Note: the PDK is modified. The flow below ran on IHP SG13G2 with a modified .lib file, in which the cells' delays, pin capacitances and power were randomly rescaled. The results are therefore not those of the original IHP SG13G2. The other PDK files (.lef, .gds, wire RC) are unchanged.

File: config.mk
export PLATFORM = ihp-sg13g2
export DESIGN_NAME = cpu_run_ctrl
export DESIGN_NICKNAME = d
export VERILOG_FILES = /design/src/rtl/cpu_run_ctrl.sv
export SDC_FILE = /design/constraint.sdc
export NUM_CORES = 1
export LEC_CHECK = 0
export ABC_AREA = 1
export BUFFER_PORTS_ARGS = -buffer_cell sg13g2_buf_1
export CAP_MARGIN = 20
export CORE_UTILIZATION = 51
export DETAILED_ROUTE_END_ITERATION = 6
export GPL_TIMING_DRIVEN = 0
export LIB_FILES = /design/modified/sg13g2_stdcell_typ_1p20V_25C.lib
export PLACE_DENSITY = 0.8
export SETUP_SLACK_MARGIN = 0.5
export SLEW_MARGIN = 20
export SYNTH_ARGS = -nofsm -noshare
export SYNTH_HDL_FRONTEND = slang
export SYNTH_SLANG_ARGS = --single-unit
File: constraint.sdc
create_clock -name clk -period 2.1 [get_ports clk]
set_clock_uncertainty 0.2 [all_clocks]
set_input_delay 0 -clock clk [delete_from_list [all_inputs] [get_ports clk]]
set_output_delay 0 -clock clk [all_outputs]
set_load 0.02 [all_outputs]
File: src/rtl/cpu_run_ctrl.sv
// Run/load controller for the pipelined RISC-V core: synchronizes the byte strobe and loads program memory.
// It sequences run/halt/step; optional cycle counter enabled by defining CYCLE_COUNT_EN.
module cpu_run_ctrl #(
    parameter int IMEM_DEPTH = 16,
    parameter int ADDR_W     = 4
) (
    input  logic              clk,
    input  logic              rst_n,
    input  logic              ena,
    input  logic              strb_in,
    input  logic [1:0]        cmd,
    input  logic [7:0]        data_in,
    input  logic              halt_req,
    output logic              cpu_en,
    output logic              cpu_rst_n,
    output logic              imem_we,
    output logic [ADDR_W-1:0] imem_addr,
    output logic [31:0]       imem_wdata,
    output logic              load_done,
    output logic [2:0]        state_o,
    output logic [15:0]       cyc_cnt
);

    localparam logic [1:0] CMD_STOP = 2'b00;
    localparam logic [1:0] CMD_LOAD = 2'b01;
    localparam logic [1:0] CMD_RUN  = 2'b10;
    localparam logic [1:0] CMD_STEP = 2'b11;

    localparam logic [ADDR_W-1:0] LAST_ADDR = ADDR_W'(IMEM_DEPTH - 1);
    localparam logic [ADDR_W-1:0] ADDR_ONE  = ADDR_W'(1);

    typedef enum logic [2:0] {
        ST_IDLE = 3'd0,
        ST_LOAD = 3'd1,
        ST_RUN  = 3'd2,
        ST_HALT = 3'd3,
        ST_STEP = 3'd4
    } state_t;

    state_t              r_state;
    logic                r_sync1;
    logic                r_sync2;
    logic                r_sync3;
    logic [23:0]         r_word;
    logic [1:0]          r_byte_cnt;
    logic [ADDR_W-1:0]   r_addr;
    logic                r_imem_we;
    logic [31:0]         r_imem_wdata;
    logic                r_load_done;
    logic                r_cpu_en;
    logic                r_cpu_rst_n;

    state_t              w_state_nxt;
    logic                w_evt;
    logic                w_last_write;
    logic                w_load_entry;
    logic                w_byte_accept;
    logic                w_word_done;

    assign w_evt         = r_sync2 & ~r_sync3;
    assign w_last_write  = r_imem_we && (r_addr == LAST_ADDR);
    assign w_load_entry  = (w_state_nxt == ST_LOAD) && (r_state != ST_LOAD);
    assign w_byte_accept = w_evt && (cmd == CMD_LOAD) && (r_state == ST_LOAD) && (w_state_nxt == ST_LOAD);
    assign w_word_done   = w_byte_accept && (r_byte_cnt == 2'd3);

    // Next-state decode; halt_req in RUN wins over any same-cycle event.
    always_comb begin
        w_state_nxt = r_state;
        case (r_state)
            ST_IDLE: begin
                if (w_evt) begin
                    case (cmd)
                        CMD_LOAD: w_state_nxt = ST_LOAD;
                        CMD_RUN:  w_state_nxt = ST_RUN;
                        CMD_STEP: w_state_nxt = ST_STEP;
                        default:  w_state_nxt = r_state;
                    endcase
                end else begin
                    w_state_nxt = r_state;
                end
            end
            ST_LOAD: begin
                if (w_last_write) begin
                    w_state_nxt = ST_IDLE;
                end else if (w_evt && (cmd == CMD_STOP)) begin
                    w_state_nxt = ST_IDLE;
                end else begin
                    w_state_nxt = r_state;
                end
            end
            ST_RUN: begin
                if (halt_req) begin
                    w_state_nxt = ST_HALT;
                end else if (w_evt) begin
                    case (cmd)
                        CMD_STOP: w_state_nxt = ST_HALT;
                        CMD_LOAD: w_state_nxt = ST_LOAD;
                        default:  w_state_nxt = r_state;
                    endcase
                end else begin
                    w_state_nxt = r_state;
                end
            end
            ST_HALT: begin
                if (w_evt) begin
                    case (cmd)
                        CMD_RUN:  w_state_nxt = ST_RUN;
                        CMD_STEP: w_state_nxt = ST_STEP;
                        CMD_LOAD: w_state_nxt = ST_LOAD;
                        default:  w_state_nxt = r_state;
                    endcase
                end else begin
                    w_state_nxt = r_state;
                end
            end
            ST_STEP: w_state_nxt = ST_HALT;
            default: w_state_nxt = ST_IDLE;
        endcase
    end

    // State, synchronizer and load datapath; outputs are decoded from the next state.
    always_ff @(posedge clk or negedge rst_n) begin
        if (!rst_n) begin
            r_state      <= ST_IDLE;
            r_sync1      <= 1'b0;
            r_sync2      <= 1'b0;
            r_sync3      <= 1'b0;
            r_word       <= 24'd0;
            r_byte_cnt   <= 2'd0;
            r_addr       <= '0;
            r_imem_we    <= 1'b0;
            r_imem_wdata <= 32'd0;
            r_load_done  <= 1'b0;
            r_cpu_en     <= 1'b0;
            r_cpu_rst_n  <= 1'b0;
        end else if (ena) begin
            r_sync1     <= strb_in;
            r_sync2     <= r_sync1;
            r_sync3     <= r_sync2;
            r_state     <= w_state_nxt;
            r_cpu_en    <= (w_state_nxt == ST_RUN) || (w_state_nxt == ST_STEP);
            r_cpu_rst_n <= (w_state_nxt != ST_IDLE) && (w_state_nxt != ST_LOAD);
            r_imem_we   <= w_word_done;
            if (w_word_done) begin
                r_imem_wdata <= {data_in, r_word};
            end
            if (w_byte_accept) begin
                r_word <= {data_in, r_word[23:8]};
            end
            if ((w_state_nxt != ST_LOAD) || w_load_entry) begin
                r_byte_cnt <= 2'd0;
            end else if (w_byte_accept) begin
                r_byte_cnt <= r_byte_cnt + 2'd1;
            end
            // The address advances only after the write cycle; the last word wraps it to zero.
            if (w_load_entry) begin
                r_addr      <= '0;
                r_load_done <= 1'b0;
            end else if (r_imem_we) begin
                r_addr <= r_addr + ADDR_ONE;
                if (w_last_write) begin
                    r_load_done <= 1'b1;
                end
            end
        end
    end

`ifdef CYCLE_COUNT_EN
    logic [15:0] r_cyc_cnt;

    // Saturating count of enabled core cycles, restarted by each new load.
    always_ff @(posedge clk or negedge rst_n) begin
        if (!rst_n) begin
            r_cyc_cnt <= 16'd0;
        end else if (ena) begin
            if (w_load_entry) begin
                r_cyc_cnt <= 16'd0;
            end else if (r_cpu_en && (r_cyc_cnt != 16'hFFFF)) begin
                r_cyc_cnt <= r_cyc_cnt + 16'd1;
            end
        end
    end

    assign cyc_cnt = r_cyc_cnt;
`else
    assign cyc_cnt = 16'd0;
`endif

    assign cpu_en     = r_cpu_en & ena;
    assign imem_we    = r_imem_we & ena;
    assign cpu_rst_n  = r_cpu_rst_n;
    assign imem_addr  = r_addr;
    assign imem_wdata = r_imem_wdata;
    assign load_done  = r_load_done;
    assign state_o    = r_state;

endmodule

File: ihp-sg13g2_excerpts/config.mk
# Excerpt of ihp-sg13g2/config.mk
# A value set with ?= is a default, which the design's own settings replace.
export DONT_USE_CELLS += \
sg13g2_lgcp_1 \
sg13g2_sighold \
sg13g2_slgcp_1 \
sg13g2_dfrbp_2
export CORE_MARGIN ?= 17.5
export PLACE_DENSITY ?= 0.65
export MIN_ROUTING_LAYER    ?= Metal2
export MAX_ROUTING_LAYER    ?= Metal5
File: ihp-sg13g2_excerpts/tech.lef
# Excerpt of ihp-sg13g2/lef/sg13g2_tech.lef
LAYER Metal2
  TYPE ROUTING ;
  DIRECTION VERTICAL ;
  PITCH 0.48 ;
  WIDTH 0.20 ;
END Metal2
LAYER Metal3
  TYPE ROUTING ;
  DIRECTION HORIZONTAL ;
  PITCH 0.42 ;
  WIDTH 0.20 ;
END Metal3
LAYER Metal4
  TYPE ROUTING ;
  DIRECTION VERTICAL ;
  PITCH 0.48 ;
  WIDTH 0.20 ;
END Metal4
LAYER Metal5
  TYPE ROUTING ;
  DIRECTION HORIZONTAL ;
  PITCH 0.42 ;
  WIDTH 0.20 ;
END Metal5
# Excerpt of ihp-sg13g2/lef/sg13g2_stdcell.lef
SITE CoreSite
  CLASS CORE ;
  SIZE 0.48 BY 3.78 ;
END CoreSite
File: ihp-sg13g2_excerpts/setRC.tcl
# Excerpt of ihp-sg13g2/setRC.tcl
# kohm/um and pF/um, for estimates until the routed wires are extracted.
set_layer_rc -layer Metal2 -resistance 2.53519E-03 -capacitance 1.69121E-04
set_layer_rc -layer Metal3 -resistance 1.54329E-03 -capacitance 1.82832E-04
set_layer_rc -layer Metal4 -resistance 6.31424E-04 -capacitance 1.66454E-04
set_layer_rc -layer Metal5 -resistance 6.84051E-04 -capacitance 8.57431E-05
set_wire_rc -signal -resistance 2.07259E-03 -capacitance 1.73072E-04
set_wire_rc -clock -resistance 2.48603E-03 -capacitance 1.44812E-04
File: ihp-sg13g2_excerpts/modified/cells.lib
/* Modified .lib (not the original IHP SG13G2 values) */
/* An excerpt, not the whole library; the values are the modified ones that the flow read. It holds,
   for a selection of cell families, the type with the most total area after synthesis (run 1). Some
   cells of the worst setup path after layout (run 1) are included. Some of that path's arcs have
   their delay table, with only the index points near the path's slews and loads. Of an arc's
   conditions, only those that set its delay on the path are kept. Further tables are examples, with
   their first few index points only. Other cells, attributes and tables are omitted. */
/* /design/modified/sg13g2_stdcell_typ_1p20V_25C.lib (modified) */
library (sg13g2_stdcell_typ_1p20V_25C) {
  delay_model : table_lookup;
  capacitive_load_unit (1,pf);
  leakage_power_unit : "1pW";
  time_unit : "1ns";
  voltage_unit : "1V";
  nom_voltage : 1.2;
  power_lut_template (POWER_7x7ds1) {
    variable_1 : input_transition_time;
    variable_2 : total_output_net_capacitance;
  }
  lu_table_template (TIMING_DELAY_7x7ds1) {
    variable_1 : input_net_transition;
    variable_2 : total_output_net_capacitance;
  }
  power_lut_template (passive_POWER_7x1ds1) {
    variable_1 : input_transition_time;
  }
  cell (sg13g2_a21oi_1) {
    area : 9.072;
    cell_leakage_power : 162.557;
    pin (Y) {
      direction : "output";
      function : "!((A1*A2)+B1)";
      timing () {
        related_pin : "A1";
        timing_sense : negative_unate;
        timing_type : combinational;
        cell_rise (TIMING_DELAY_7x7ds1) {
          index_1 ("0.0186, 0.0966");
          index_2 ("0.001, 0.0234");
          values ( \
            "0.0628597, 0.239462", \
            "0.0973481, 0.282957" \
          );
        }
      }
    }
    pin (A1) {
      direction : "input";
      capacitance : 0.00406879;
      rise_capacitance : 0.00403099;
      fall_capacitance : 0.00410659;
    }
    pin (A2) {
      direction : "input";
      capacitance : 0.00411681;
      rise_capacitance : 0.00417936;
      fall_capacitance : 0.00405427;
    }
    pin (B1) {
      direction : "input";
      capacitance : 0.00388569;
      rise_capacitance : 0.00398088;
      fall_capacitance : 0.00379052;
    }
  }
  cell (sg13g2_and2_1) {
    area : 9.072;
    cell_leakage_power : 242.194;
    pin (X) {
      direction : "output";
      function : "(A*B)";
      timing () {
        related_pin : "A";
        timing_sense : positive_unate;
        timing_type : combinational;
        cell_rise (TIMING_DELAY_7x7ds1) {
          index_1 ("0.0186, 0.0966, 0.174");
          index_2 ("0.001, 0.0234, 0.039");
          values ( \
            "0.0609937, 0.124275, 0.164482", \
            "0.0906082, 0.154785, 0.194922", \
            "0.110042, 0.174979, 0.215324" \
          );
        }
      }
    }
    pin (A) {
      direction : "input";
      capacitance : 0.00261884;
      rise_capacitance : 0.0026207;
      fall_capacitance : 0.00261696;
    }
    pin (B) {
      direction : "input";
      capacitance : 0.0026122;
      rise_capacitance : 0.00266718;
      fall_capacitance : 0.00255722;
    }
  }
  cell (sg13g2_buf_1) {
    area : 7.2576;
    cell_leakage_power : 152.237;
    pin (X) {
      direction : "output";
      function : "A";
    }
    pin (A) {
      direction : "input";
      capacitance : 0.00239919;
      rise_capacitance : 0.00243029;
      fall_capacitance : 0.00236809;
    }
  }
  cell (sg13g2_buf_8) {
    area : 23.5872;
    pin (X) {
      direction : "output";
      function : "A";
      timing () {
        related_pin : "A";
        timing_sense : positive_unate;
        timing_type : combinational;
        cell_fall (TIMING_DELAY_7x7ds1) {
          index_1 ("0.0186, 0.0966");
          index_2 ("0.001, 0.1872");
          values ( \
            "0.0630408, 0.128584", \
            "0.100198, 0.166951" \
          );
        }
      }
    }
    pin (A) {
      direction : "input";
      capacitance : 0.00907973;
      rise_capacitance : 0.00923138;
      fall_capacitance : 0.00892808;
    }
  }
  cell (sg13g2_dfrbpq_1) {
    area : 48.9888;
    cell_leakage_power : 658.566;
    pin (Q) {
      direction : "output";
      function : "IQ";
      timing () {
        related_pin : "CLK";
        timing_sense : non_unate;
        timing_type : rising_edge;
        cell_fall (TIMING_DELAY_7x7ds1) {
          index_1 ("0.0186, 0.0966, 0.174");
          index_2 ("0.0234, 0.039, 0.0648");
          values ( \
            "0.2133, 0.248606, 0.306876", \
            "0.25179, 0.287235, 0.345475", \
            "0.277549, 0.312955, 0.371177" \
          );
        }
      }
    }
    pin (CLK) {
      direction : "input";
      capacitance : 0.00357289;
      rise_capacitance : 0.00383046;
      fall_capacitance : 0.00327238;
      internal_power () {
        rise_power (passive_POWER_7x1ds1) {
          index_1 ("0.0186, 0.0966");
          values ( \
            "0.0108259, 0.0104473" \
          );
        }
      }
    }
    pin (D) {
      direction : "input";
      capacitance : 0.00183131;
      rise_capacitance : 0.00181829;
      fall_capacitance : 0.00184434;
    }
    pin (RESET_B) {
      direction : "input";
      capacitance : 0.00656179;
      rise_capacitance : 0.0065746;
      fall_capacitance : 0.00655111;
    }
    ff (IQ,IQN) {
      clear : "RESET_B'";
      clocked_on : "CLK";
      next_state : "D";
    }
  }
  cell (sg13g2_inv_1) {
    area : 5.4432;
    cell_leakage_power : 128.527;
    pin (Y) {
      direction : "output";
      function : "!(A)";
      timing () {
        related_pin : "A";
        timing_sense : negative_unate;
        timing_type : combinational;
        cell_rise (TIMING_DELAY_7x7ds1) {
          index_1 ("0.0186, 0.0966");
          index_2 ("0.001, 0.0234");
          values ( \
            "0.0273511, 0.112913", \
            "0.0529784, 0.169414" \
          );
        }
      }
    }
    pin (A) {
      direction : "input";
      capacitance : 0.00346961;
      rise_capacitance : 0.00353223;
      fall_capacitance : 0.00340701;
    }
  }
  cell (sg13g2_mux2_1) {
    area : 18.144;
    cell_leakage_power : 628.164;
    pin (X) {
      direction : "output";
      function : "(!S*A0)+(S*A1)";
      timing () {
        related_pin : "S";
        timing_sense : negative_unate;
        timing_type : combinational;
        when : "(A0 * !A1)";
        cell_rise (TIMING_DELAY_7x7ds1) {
          index_1 ("0.0186, 0.0966, 0.174");
          index_2 ("0.001, 0.0234");
          values ( \
            "0.138674, 0.221765", \
            "0.178636, 0.261851", \
            "0.203488, 0.286672" \
          );
        }
      }
    }
    pin (A0) {
      direction : "input";
      capacitance : 0.00261372;
      rise_capacitance : 0.00265363;
      fall_capacitance : 0.0025738;
    }
    pin (A1) {
      direction : "input";
      capacitance : 0.00271153;
      rise_capacitance : 0.00275129;
      fall_capacitance : 0.00267178;
    }
    pin (S) {
      direction : "input";
      capacitance : 0.00474729;
      rise_capacitance : 0.00479079;
      fall_capacitance : 0.00470379;
    }
  }
  cell (sg13g2_nand2_1) {
    area : 7.2576;
    cell_leakage_power : 165.741;
    pin (Y) {
      direction : "output";
      function : "!(A*B)";
      internal_power () {
        related_pin : "B";
        rise_power (POWER_7x7ds1) {
          index_1 ("0.0186, 0.0966");
          index_2 ("0.001, 0.0234, 0.039");
          values ( \
            "0.00318413, 0.00342496, 0.00338467", \
            "0.00293511, 0.00320275, 0.00321124" \
          );
        }
      }
    }
    pin (A) {
      direction : "input";
      capacitance : 0.00274163;
      rise_capacitance : 0.00278126;
      fall_capacitance : 0.00270201;
    }
    pin (B) {
      direction : "input";
      capacitance : 0.00282921;
      rise_capacitance : 0.00294123;
      fall_capacitance : 0.00271719;
    }
  }
  cell (sg13g2_nand2_2) {
    area : 10.8864;
    pin (Y) {
      direction : "output";
      function : "!(A*B)";
      timing () {
        related_pin : "A";
        timing_sense : negative_unate;
        timing_type : combinational;
        cell_fall (TIMING_DELAY_7x7ds1) {
          index_1 ("0.0186, 0.0966, 0.174");
          index_2 ("0.001, 0.0468");
          values ( \
            "0.0313677, 0.14519", \
            "0.0549905, 0.19197", \
            "0.0683191, 0.232603" \
          );
        }
      }
    }
    pin (A) {
      direction : "input";
      capacitance : 0.00531204;
      rise_capacitance : 0.00540001;
      fall_capacitance : 0.00522408;
    }
    pin (B) {
      direction : "input";
      capacitance : 0.00542747;
      rise_capacitance : 0.00565469;
      fall_capacitance : 0.00520025;
    }
  }
  cell (sg13g2_nor2_1) {
    area : 7.2576;
    cell_leakage_power : 206.48;
    pin (Y) {
      direction : "output";
      function : "!(A+B)";
    }
    pin (A) {
      direction : "input";
      capacitance : 0.00304068;
      rise_capacitance : 0.00301218;
      fall_capacitance : 0.00306918;
    }
    pin (B) {
      direction : "input";
      capacitance : 0.00291906;
      rise_capacitance : 0.00299277;
      fall_capacitance : 0.00284534;
    }
  }
  cell (sg13g2_nor2_2) {
    area : 10.8864;
    pin (Y) {
      direction : "output";
      function : "!(A+B)";
      timing () {
        related_pin : "A";
        timing_sense : negative_unate;
        timing_type : combinational;
        cell_rise (TIMING_DELAY_7x7ds1) {
          index_1 ("0.0186, 0.0966");
          index_2 ("0.001, 0.0234");
          values ( \
            "0.0547585, 0.147622", \
            "0.0871921, 0.190288" \
          );
        }
      }
    }
    pin (A) {
      direction : "input";
      capacitance : 0.00580332;
      rise_capacitance : 0.0057576;
      fall_capacitance : 0.00584904;
    }
    pin (B) {
      direction : "input";
      capacitance : 0.00560432;
      rise_capacitance : 0.00575112;
      fall_capacitance : 0.00545751;
    }
  }
  cell (sg13g2_o21ai_1) {
    area : 9.072;
    cell_leakage_power : 226.686;
    pin (Y) {
      direction : "output";
      function : "!((A1+A2)*B1)";
      timing () {
        related_pin : "B1";
        timing_sense : negative_unate;
        timing_type : combinational;
        when : "(!A1 * A2)";
        cell_fall (TIMING_DELAY_7x7ds1) {
          index_1 ("0.0966, 0.174");
          index_2 ("0.001, 0.0234, 0.039");
          values ( \
            "0.0446473, 0.143467, 0.200218", \
            "0.0542502, 0.172832, 0.233433" \
          );
        }
      }
      internal_power () {
        related_pin : "B1";
        rise_power (POWER_7x7ds1) {
          index_1 ("0.0186, 0.0966");
          index_2 ("0.001, 0.0234");
          values ( \
            "0.00245112, 0.00319442", \
            "0.00222914, 0.00285281" \
          );
        }
      }
    }
    pin (A1) {
      direction : "input";
      capacitance : 0.0032704;
      rise_capacitance : 0.00336025;
      fall_capacitance : 0.00318055;
    }
    pin (A2) {
      direction : "input";
      capacitance : 0.00324038;
      rise_capacitance : 0.00342171;
      fall_capacitance : 0.00305905;
    }
    pin (B1) {
      direction : "input";
      capacitance : 0.00311334;
      rise_capacitance : 0.00320063;
      fall_capacitance : 0.00302605;
    }
  }
  cell (sg13g2_tielo) {
    area : 7.2576;
    cell_leakage_power : 141.728;
    pin (L_LO) {
      direction : "output";
      function : "0";
    }
  }
  cell (sg13g2_xor2_1) {
    area : 14.5152;
    cell_leakage_power : 236.566;
    pin (X) {
      direction : "output";
      function : "(A^B)";
      timing () {
        related_pin : "A";
        timing_sense : non_unate;
        timing_type : combinational;
        cell_rise (TIMING_DELAY_7x7ds1) {
          index_1 ("0.0186, 0.0966, 0.174");
          index_2 ("0.001, 0.0234, 0.039");
          values ( \
            "0.0569644, 0.184947, 0.272602", \
            "0.0847194, 0.217054, 0.304994", \
            "0.101704, 0.244081, 0.332758" \
          );
        }
      }
    }
    pin (A) {
      direction : "input";
      capacitance : 0.00637725;
      rise_capacitance : 0.00645315;
      fall_capacitance : 0.00630134;
    }
    pin (B) {
      direction : "input";
      capacitance : 0.00570053;
      rise_capacitance : 0.00579061;
      fall_capacitance : 0.00561044;
    }
  }
}
The following results are with the modified .lib, not the original.
# == Use of the excerpt's cells after synthesis (run 1) ==
# synth_cells_by_type
lib_cell,n,area_um2
dfrbpq_1,72,3527.2
o21ai_1,62,562.5
nand2_1,63,457.2
inv_1,46,250.4
mux2_1,10,181.4
buf_1,22,159.7
nor2_1,11,79.8
xor2_1,3,43.5
and2_1,4,36.3
a21oi_1,2,18.1
nand2_2,1,10.9
nor2_2,1,10.9
tielo,1,7.3
types not in the excerpt (10),30,317.5
total,328,5662.7

# == Cell delays on the worst setup path of the routed design (run 1) ==
# With extracted wires. A load is pins plus wire; the timer also models wire resistance, so a delay can differ from the table's value at that load.
# layout_launch
path_kind,flip-flop to flip-flop
launch_clock_arrival_ns,0.3432
# layout_arcs
lib_cell,pins,edge_in_out,wire_delay_in_ns,in_slew_ns,load_pF,cell_delay_ns,t_out_ns
dfrbpq_1,CLK to Q,rise to fall,0.0000,0.0368,0.0421,0.2643,0.6075
nor3_2,A to Y,fall to rise,0.0003,0.1365,0.0136,0.2233,0.8311
o21ai_1,B1 to Y,rise to fall,0.0002,0.1712,0.0056,0.0784,0.9097
inv_1,A to Y,fall to rise,0.0001,0.0593,0.0070,0.0677,0.9775
nand2_2,B to Y,rise to fall,0.0001,0.0563,0.0191,0.0980,1.0755
nor2_2,A to Y,fall to rise,0.0003,0.0856,0.0060,0.1053,1.1810
buf_2,A to X,rise to rise,0.0001,0.0663,0.0165,0.1028,1.2839
nand2_2,A to Y,rise to fall,0.0004,0.0452,0.0164,0.0802,1.3645
buf_1,A to X,fall to fall,0.0002,0.0899,0.0112,0.1084,1.4731
buf_1,A to X,fall to fall,0.0002,0.0448,0.0056,0.0752,1.5485
buf_4,A to X,fall to fall,0.0001,0.0276,0.0218,0.0811,1.6297
buf_8,A to X,fall to fall,0.0003,0.0307,0.0357,0.0809,1.7110
mux2_1,S to X,fall to rise,0.0001,0.0283,0.0036,0.1534,1.8644
# layout_path_end
arrival_time_ns,1.8644
required_time_ns,2.1264
path_slack_ns,0.2620

The following results are with the modified .lib, not the original.
==> flow_summary.toml, run 1 <==
[status]
outcome = "complete, but fails checks"
violations_in_the_final_reports = "max-fanout violations"

[floorplan]
floorplan.core_area_mm2 = 0.0107
initial_utilization_pct = 53.0
num_tap_cells = 0
floorplan.die.width_um = 140
design.portCount = 74
die-area_mm2 = 0.0197
num_rows = 27
dieHeight_um = 140

[worst_setup_path]
critical_path.endpoint_type = "flop"
critical_path_class = "reg -> reg"
setup.worst_path.start_class = "flop"
worstPathCellList = "nor3_2 > o21ai_1 > inv_1 > nand2_2 > nor2_2 > buf_2 > nand2_2 > buf_1 > buf_1 > buf_4 > buf_8 > mux2_1"
arrival_ps = 1860
worst_ep_required_time_ps = 2130
cp_slowest_cell = "dfrbpq_1"
worstPathMaxFanout = 8
slowest_delay_ps = 260

[final_layout]
area.growth.synth_to_final_pct = 41.8
post_route_cells_drive_above_1_share_pct = 20.0
multi_input_comb_area_mm2 = 0.00174
fillers = 370
layout.core_utilization_pct = 75.2
n_antenna_cell = 0
sequential_standard_cell_area_mm2 = 0.00354
design.final.nets = 514

[routing]
initialDrtViolationCount = 327
detailroute.wirelength.metal3_um = 5830
viasPerCell = 6.12
wl_um = 14800
routedLengthmetal2_um = 7460
num_vias = 3091
drt_drc_violations_left = 0
firstDrtPassIters = 4
wire_per_inst_um = 29.4
total_metal4_wirelength_after_detailed_routing_um = 1530
final_antenna_net_count = 0
top_signal_layer_used = "Metal5"

[timing]
drv_fanout = 1
min_period_ps = 1840
final.period_utilization_pct = 87.5
finalHoldViolations = 0
finalSetupViolations = 0
slew_viol_final = 0
max_freq_ghz = 0.544
tightest_pin_transition_ps = 313
rsz0062_at_grt = "yes"
relative_max_transition_margin_pct = 87.5

[flow_run]
max_cap_check_violation_count = 0

[cts]
htree_depth = 4
clock_tree.root_cell = "buf_4"
clock_sink_count = 72
clock_latency_on_the_worst_skew_pair_ps = 350
tritoncts = "built"
cts-buffers-inserted = 17
clock_path_buffers = 2
cts_clock_pin_slew_for_the_worst_setup_and_hold_paths_ps = 40

[yosys]
syn-instance-count = 328
post_synth.cell_area_avg_um2 = 17.3
synth.yosys.seq_area_share_pct = 62.3
yosysWarningCount = 1
post_synthesis_register_bit_count = 72
number_of_distinct_library_cells_after_synthesis = 23
synth.cell_area_mm2 = 0.00566

[placed_design]
gp_routability_congestion = 0.513
place_hpwl_um = 8200
port_buffers = 57

[grt]
grt-ovfl-total = 0
wire_length_of_the_first_global_routing_pass_um = 20400
grt_pass1_vias = 2857
grt_max_degree = 17
grt_antenna_before_repair = 0
track_usage_pct = 9.46

[worst_hold_path]
holdCritPathClass = "in -> reg"

[power]
report.power.total_mw = 5.11
cellPowerDensity_mw_per_mm2 = 636
vdd_drop_max_mv = 5.01
total_leakage_power_nw = 500
-- cells in the mapped netlist --
library cell	n	area (µm²)
a21o_1	1	12.7
a21oi_1	2	18.1
a22oi_1	1	10.8
and2_1	4	36.3
buf_1	22	160
buf_2	1	9.07
buf_4	5	72.6
dfrbpq_1	72	3530
inv_1	46	250
inv_4	1	10.9
mux2_1	10	181
nand2_1	63	457
nand2_2	1	10.9
nand2b_1	2	18.1
nand3_1	12	109
nand4_1	3	32.7
nor2_1	11	79.8
nor2_2	1	10.9
nor3_1	3	27.2
o21ai_1	62	562
tielo	1	7.26
xnor2_1	1	14.5
xor2_1	3	43.5
-- state kept, by name (all words and copies together), names as in the netlist --
name        flops
imem_wdata     32
r_word         24
imem_addr       4
state_o         3
r_byte_cnt      2
cpu_rst_n       1
load_done       1
r_cpu_en        1
r_imem_we       1
r_sync1         1
r_sync2         1
r_sync3         1
-- cell usage in the layout, fill, tap and decap left out --
master         netlist  routed
a21oi_2              0       1
a21o_1               1       1
dfrbpq_2             0       5
buf_16               0       7
a21oi_1              2       1
nor2_1              11       6
buf_8                0      31
nor3_2               0       3
buf_2                1      11
a22oi_1              1       1
buf_1               22     117
tielo                1      16
nor2_2               1       6
xor2_1               3       3
inv_4                1       1
and2_1               4       4
nand2_1             63      44
inv_1               46      41
dlygate4sd3_1        0      13
nand2b_1             2       2
mux2_1              10      10
buf_4                5      11
nand3_1             12      12
dfrbpq_1            72      67
o21ai_1             62      62
nand2_2              1      20
xnor2_1              1       1
inv_2                0       5
nand4_1              3       3
-- metrics by stage --
| step | hold slack, ps | setup TNS, ps | cells | instance area, µm² | setup WS, ps |
|---|---|---|---|---|---|
| global placement | -17.2 | -25330 | 400 | 6190 | -367 |
| CTS | -341 | 0 | 492 | 7660 | 406 |
| detailed placement | -9.80 | -805 | 425 | 6370 | -81.9 |
| floorplan | -101 | 0 | 343 | 5780 | 503 |
| finish | 26.5 | 0 | 505 | 8030 | 262 |
| global route | 22.8 | 0 | 505 | 8030 | 153 |
-- final cells by class --
type / count / share of cell area [%]
sequential: 72 / 44.0
inverter: 47 / 3.37
tie: 16 / 1.45
timing repair buffer: 137 / 18.6
buffer: 28 / 4.54
clock buffer: 25 / 6.32
multi-input combinational: 180 / 21.7
-- where the power goes --
group	switching (mW)	internal, mW	total [mW]
clock network	0.450	1.32	1.77
logic	0.490	0.498	0.988
registers	0.138	2.21	2.35
-- metal layers --
metal	vias up	GRT usage, %
Metal3	203	12.8
Metal2	1447	26.5
Metal4	4	0.355
Metal1	1437	-
Metal5	-	0
-- logic make-up after synthesis --
family	after synthesis	share of synthesized area (%)
muxes	10	3.20
buffers and inverters	75	8.88
and+or+nand+nor	100	13.8
AOI/OAI and AO/OA	66	10.7
xor gates and xnor gates	4	1.03
DFF	72	62.3
other	1	0.128
-- critical path, delay by kind of cell (launching register included) --
kind | cells | cell delay [ps]
buffers and inverters | 6 | 520
multiplexers | 1 | 150
AND/OR/NAND/NOR | 4 | 510
flip-flops | 1 | 260
AO/OA/AOI/OAI | 1 | 80
-- path summary, 6_finish.rpt --
path | startpoint | end | slack [ps] | cells after the start
max in group asynchronous | rst_n | imem_wdata[1]$_DFFE_PN0P_ | 900 | 5
min reg2reg | imem_wdata[27]$_DFFE_PN0P_ | imem_wdata[27]$_DFFE_PN0P_ | 100 | 2
max reg2reg | state_o[1]$_DFFE_PN0P_ | imem_wdata[31]$_DFFE_PN0P_ | 260 | 12
min | data_in[5] | r_word[21]$_DFFE_PN0P_ | 30 | 4
max | state_o[1]$_DFFE_PN0P_ | imem_wdata[31]$_DFFE_PN0P_ | 260 | 12
min in group asynchronous | rst_n | r_word[17]$_DFFE_PN0P_ | 250 | 3
-- what timing repair did --
action                                  in CTS  in global routing
pin swaps                                   13                 15
hold endpoints to repair                    36                  2
setup buffers                               30                 12
gates resized for setup                     58                 48
hold buffers                                12                  1
endpoints found under the setup margin      58                 67
(Power assumes the default switching activity.)
==> run 2: changes to the inputs <==
Settings changed: CORE_UTILIZATION 51 to 50, PLACE_DENSITY 0.8 to 0.79.
The following results are with the modified .lib, not the original.
==> flow_summary.toml, run 2 (same netlist as run 1, synthesis figures left out) <==
[grt]
grt_antenna_before_repair = 0
globalRoutemetal2Util_pct = 23.1
wire_length_of_the_first_global_routing_pass_um = 19100
top_usage_layer = "Metal2"
track_usage_pct = 8.85
grt-ovfl-total = 0
grt_max_degree = 17
global_route.usage.metal3_pct = 12.9
gr-usage-metal4_pct = 0.628
grt_pass1_vias = 2825

[worst_setup_path]
worstPathCellList = "inv_4 > nand3_1 > nor2_1 > inv_1 > nor2_2 > inv_2 > nor2_2 > buf_2 > nand2_2 > buf_8 > buf_16 > buf_16 > buf_16 > o21ai_1"
r2r_setup_slack_ps = 180
critical_path_class = "reg -> reg"
critical-path-top-delay-family = "buffers and inverters"
worst_ep_required_time_ps = 2110
cp_slowest_cell = "dfrbpq_2"
arrival_ps = 1930
reg2reg_depth = 14
slowest_delay_ps = 200
timing.rr.end = "imem_wdata[12]$_DFFE_PN0P_"
setup.worst_path.start_class = "flop"
critical_path.endpoint_type = "flop"
path_buf_inv = 8
worstPathMaxFanout = 8
cpMostUsedCell = "buf_16"
regToRegStartpoint = "r_sync3$_DFFE_PN0P_"

[timing]
rsz0062_at_grt = "yes"
max_freq_ghz = 0.520
tightest_pin_transition_ps = 300
post-route-worst-setup-slack_ps = 177
min_period_ps = 1920
finalSetupViolations = 0
relative_max_transition_margin_pct = 88.0
hold_slack_ps = 20.3
final.period_utilization_pct = 91.6
final.setup.tns_ps = 0
finalHoldViolations = 0
drv_fanout = 1
slew_viol_final = 0

[floorplan]
floorplan.core_area_mm2 = 0.0108
dieHeight_um = 141
die-area_mm2 = 0.0200
num_rows = 27
num_tap_cells = 0
floorplan.die.width_um = 141
initial_utilization_pct = 52.3
design.portCount = 74

[cts]
clock_tree.root_cell = "buf_4"
clock_latency_on_the_worst_skew_pair_ps = 340
cts_clock_pin_slew_for_the_worst_setup_and_hold_paths_ps = 40
clock_path_buffers = 2
tritoncts = "built"
htree_depth = 4
cts-buffers-inserted = 17
clock_sink_count = 72

[power]
vdd_drop_max_mv = 11.4
cellPowerDensity_mw_per_mm2 = 612
total_leakage_power_nw = 469

[placed_design]
pre_cts_slack_ps = -140
port_buffers = 57
gp_routability_congestion = 0.547
place_hpwl_um = 8110
place_area_mm2 = 0.00637

[routing]
final_antenna_net_count = 0
wl_um = 15200
initialDrtViolationCount = 321
viasPerCell = 6.02
wire_per_inst_um = 29.5
drt_drc_violations_left = 0
firstDrtPassIters = 4
num_vias = 3096

[final_layout]
most-common-layout-cells = "114 x buf_1, 68 x dfrbpq_1, 62 x o21ai_1"
post_route_cells_drive_above_1_share_pct = 21.6
n_antenna_cell = 0
area.growth.synth_to_final_pct = 48.6
largest_register_ff_count = 32
design.final.nets = 523
final_cell_area_mm2 = 0.00842
most_common_cell_after_layout_fill_and_taps_aside = "buf_1"

[worst_hold_path]
holdCritStartpoint = "data_in[2]"
min_delay_path_depth = 4
min_to = "r_word[18]$_DFFE_PN0P_"
holdCritPathClass = "in -> reg"

[flow_run]
max_cap_check_violation_count = 0

[status]
violations_in_the_final_reports = "max-fanout violations"
outcome = "complete, but fails checks"
==> run 2: cell count changes in the layout (fill, tap and decap cells not counted), moves of 3 or more <==
cell,change
dlygate4sd3_1,+4
nand2_1,-5
nand2_2,+5
buf_1,-3
buf_16,+8
buf_8,-3
==> run 2: worst max-delay path by stage <==
stage	to	from	slack [ps]	cells past startpoint
after floorplan	imem_addr[3]$_DFFE_PN0P_	state_o[1]$_DFFE_PN0P_	500	9
after global placement	imem_wdata[9]$_DFFE_PN0P_	rst_n	-350	1
after detailed placement	imem_wdata[16]$_DFFE_PN0P_	r_sync2$_DFFE_PN0P_	-140	13
after CTS	imem_wdata[12]$_DFFE_PN0P_	r_sync3$_DFFE_PN0P_	360	14
after global routing	imem_wdata[13]$_DFFE_PN0P_	r_sync3$_DFFE_PN0P_	120	14
final	imem_wdata[12]$_DFFE_PN0P_	r_sync3$_DFFE_PN0P_	180	14
==> run 2: layer usage <==
layer / routed length (µm) / vias to the layer above
Metal1: - / 1445
Metal2: 7410 / 1448
Metal3: 6250 / 203
Metal4: 1510 / 0
Metal5: 0 / -
==> run 2: report_power, final <==
group | total, mW | switching, mW | internal (mW)
Combinational | 1.02 | 0.491 | 0.533
Sequential | 2.35 | 0.138 | 2.21
Clock | 1.78 | 0.453 | 1.32
==> run 2: cell type report <==
| class | instances | area, µm² |
|---|---|---|
| inverter | 47 | 279 |
| multi-input combinational | 180 | 1740 |
| fill | 369 | 2410 |
| sequential | 72 | 3530 |
| tie | 16 | 116 |
| buffer | 28 | 497 |
| clock buffer | 25 | 508 |
| timing repair buffer | 146 | 1740 |
==> run 2: worst register-to-register path: cells and delay by family, from the launching register on <==
family | cells | stage delay (ps)
buffers and inverters | 8 | 680
AND/OR/NAND/NOR | 5 | 580
flip-flops | 1 | 200
AO/OA/AOI/OAI | 1 | 110
==> run 2: timing repair <==
action / 4_1_cts / 5_1_grt
pin swaps: 7 / 15
hold buffers: 16 / 1
setup endpoints to repair: 63 / 67
setup buffers: 24 / 23
gates resized for setup: 52 / 76
hold endpoints to repair: 31 / 1
==> run 2: stage by stage <==
stage | power (mW) | std cells | utilization (%)
finish | 5.15 | 514 | 77.7
floorplan | 2.76 | 343 | -
detailed placement | 2.98 | 425 | 58.9
CTS | 4.84 | 490 | 70.7
global placement | 2.94 | 400 | 57.2
global route | 5.32 | 514 | 77.7
==> run 3: changes to the inputs <==
Settings changed: ABC_AREA 1 to default, GPL_TIMING_DRIVEN 0 to default.
The following results are with the modified .lib, not the original.
==> flow_summary.toml, run 3 <==
[power]
switchingPower_mw = 0.663
cellPowerDensity_mw_per_mm2 = 604
cell_internal_pwr_mw = 3.55
total_leakage_power_nw = 613
vdd_drop_max_mv = 4.08
clock_power_share_pct = 41.4
share_comb_of_total_power_pct = 10.9
power.switching_fraction_pct = 15.8
report.power.total_mw = 4.21
seq_power_share_pct = 47.7

[yosys]
synth_top_cells_by_area = "dfrbpq_1 64%, mux2_1 20%, buf_1 2.5%, o21ai_1 2.0%, nand2_1 1.0%"
synth.yosys.seq_area_share_pct = 63.7
yosysTopAreaCell = "dfrbpq_1"
number_of_distinct_library_cells_after_synthesis = 29
yosysWarningCount = 1
synth.cell_area_mm2 = 0.00554
synth.cells.most_frequent = "72 x dfrbpq_1, 60 x mux2_1, 19 x buf_1"
post_synthesis_register_bit_count = 72
syn-instance-count = 233
dominantRegCellSynth = "dfrbpq_1"
yosysTopAreaCellShare_pct = 63.7
post-synth-top-count-cell = "dfrbpq_1"
post_synth.cell_area_avg_um2 = 23.8

[worst_setup_path]
worstPathMaxFanout = 5
setup.worst_path.end = "imem_addr[2]$_DFFE_PN0P_"
worst_ep_required_time_ps = 2120
worst_setup_sp = "r_sync3$_DFFE_PN0P_"
regToRegStartpoint = "r_sync3$_DFFE_PN0P_"
critical_path_class = "reg -> reg"
critical_path.endpoint_type = "flop"
arrival_ps = 1610
timing.rr.end = "imem_addr[2]$_DFFE_PN0P_"
r2r_setup_slack_ps = 510
setup.worst_path.start_class = "flop"
reg2reg_depth = 6

[timing]
max_freq_ghz = 0.629
post-route-worst-setup-slack_ps = 510
finalHoldViolations = 0
drv_fanout = 1
finalSetupViolations = 0
tightest_pin_transition_ps = 279
hold_slack_ps = 55.7
relative_max_transition_margin_pct = 88.9
slew_viol_final = 0
final.setup.tns_ps = 0
final.period_utilization_pct = 75.7
rsz0062_at_grt = "yes"
min_period_ps = 1590

[cts]
clock_sink_count = 72
clock_path_buffers = 2
tritoncts = "built"
htree_depth = 4
clock_latency_on_the_worst_skew_pair_ps = 340
clock_tree.root_cell = "buf_4"
cts_clock_pin_slew_for_the_worst_setup_and_hold_paths_ps = 40
cts-buffers-inserted = 17

[final_layout]
fillers = 498
largest_register_ff_count = 32
most_common_cell_after_layout_fill_and_taps_aside = "buf_1"
sequential_standard_cell_area_mm2 = 0.00353
design.final.nets = 364
n_antenna_cell = 0
most-common-layout-cells = "80 x buf_1, 69 x dfrbpq_1, 60 x mux2_1"
multi_input_comb_area_mm2 = 0.00180
final_cell_count_no_fill = 355
layout.core_utilization_pct = 65.3
post_route_cells_drive_above_1_share_pct = 15.8
area.growth.synth_to_final_pct = 25.9
final_cell_area_mm2 = 0.00697

[placed_design]
gp_routability_congestion = 0.523
placed_cells = 306
pre_cts_slack_ps = 291
port_buffers = 57
place_area_mm2 = 0.00605
place_hpwl_um = 6790

[floorplan]
dieHeight_um = 140
floorplan.die.width_um = 140
num_tap_cells = 0
die-area_mm2 = 0.0197
num_rows = 27
design.portCount = 74
initial_utilization_pct = 51.9
floorplan.core_area_mm2 = 0.0107

[routing]
viasPerCell = 5.64
wl_um = 9220
initialDrtViolationCount = 90
drt_drc_violations_left = 0
final_antenna_net_count = 0
firstDrtPassIters = 4
num_vias = 2002
wire_per_inst_um = 26.0

[status]
outcome = "complete, but fails checks"
violations_in_the_final_reports = "max-fanout violations"

[grt]
grt_antenna_before_repair = 0
wire_length_of_the_first_global_routing_pass_um = 14600
track_usage_pct = 6.76
grt_max_degree = 17
grt-ovfl-total = 0
grt_pass1_vias = 2235

[flow_run]
max_cap_check_violation_count = 0

[worst_hold_path]
holdCritPathClass = "in -> reg"
run 3: cell types whose count changed in the layout (fill, tap and decap cells not counted), moves of 15 or more:
cell	previous run	this run
mux2_1	10	60
o21ai_1	62	12
inv_1	40	6
nand2_1	39	8
buf_16	15	0
buf_1	114	80
nand2_2	25	0
run 3: cell type report:
type / instances / area share, %
inverter: 8 / 0.677
tie: 16 / 1.67
multi-input combinational: 127 / 25.8
timing repair buffer: 107 / 13.9
clock buffer: 25 / 7.29
sequential: 72 / 50.7
run 3: worst min path at each step:
stage,to,cells past startpoint,slack [ps],from
global route,r_word[18]$_DFFE_PN0P_,3,40,data_in[2]
detailed placement,r_sync1$_DFFE_PN0P_,2,10,strb_in
CTS,r_word[18]$_DFFE_PN0P_,3,40,data_in[2]
finish,r_word[18]$_DFFE_PN0P_,3,60,data_in[2]
global placement,r_sync1$_DFFE_PN0P_,2,10,strb_in
floorplan,cpu_rst_n$_DFFE_PN0P_,0,-100,rst_n
run 3: cells by family after synthesis:
logic type,count (synthesis),synth area share [%]
mux,61,20.0
simple gates,43,7.44
other cells,1,0.131
flops,72,63.7
buf+inv,33,4.36
compound gates,21,3.83
xor+xnor,2,0.524
run 3: critical path, stage by stage (launching register included):
cell	delay [ps]
dfrbpq_2	200
nand3b_1	120
a21o_1	170
a22oi_1	190
nor2b_2	320
o21ai_1	100
a21o_1	170
run 3: metal layers:
layer | track usage [%] | share of wire, % | routed length (µm)
Metal2 | 16.9 | 55 | 5070
Metal3 | 10.9 | 45 | 4120
Metal4 | 0 | 0.37 | 34
Metal5 | 0 | 0 | 0
run 3: repair_timing:
action,CTS,global route
hold buffers,15,0
hold endpoints to repair,38,0
gates resized for setup,17,13
endpoints found under the setup margin,61,64
setup buffers,4,5
pin swaps,1,3
run 3: power groups by stage:
stage / registers, mW / clock network, mW / logic [mW]
floorplan: 2.03 / 0 / 0.239
global placement: 2.03 / 0 / 0.345
detailed placement: 2.03 / 0 / 0.352
CTS: 2.01 / 1.76 / 0.413
global route: 2.02 / 1.83 / 0.494
finish: 2.01 / 1.74 / 0.459
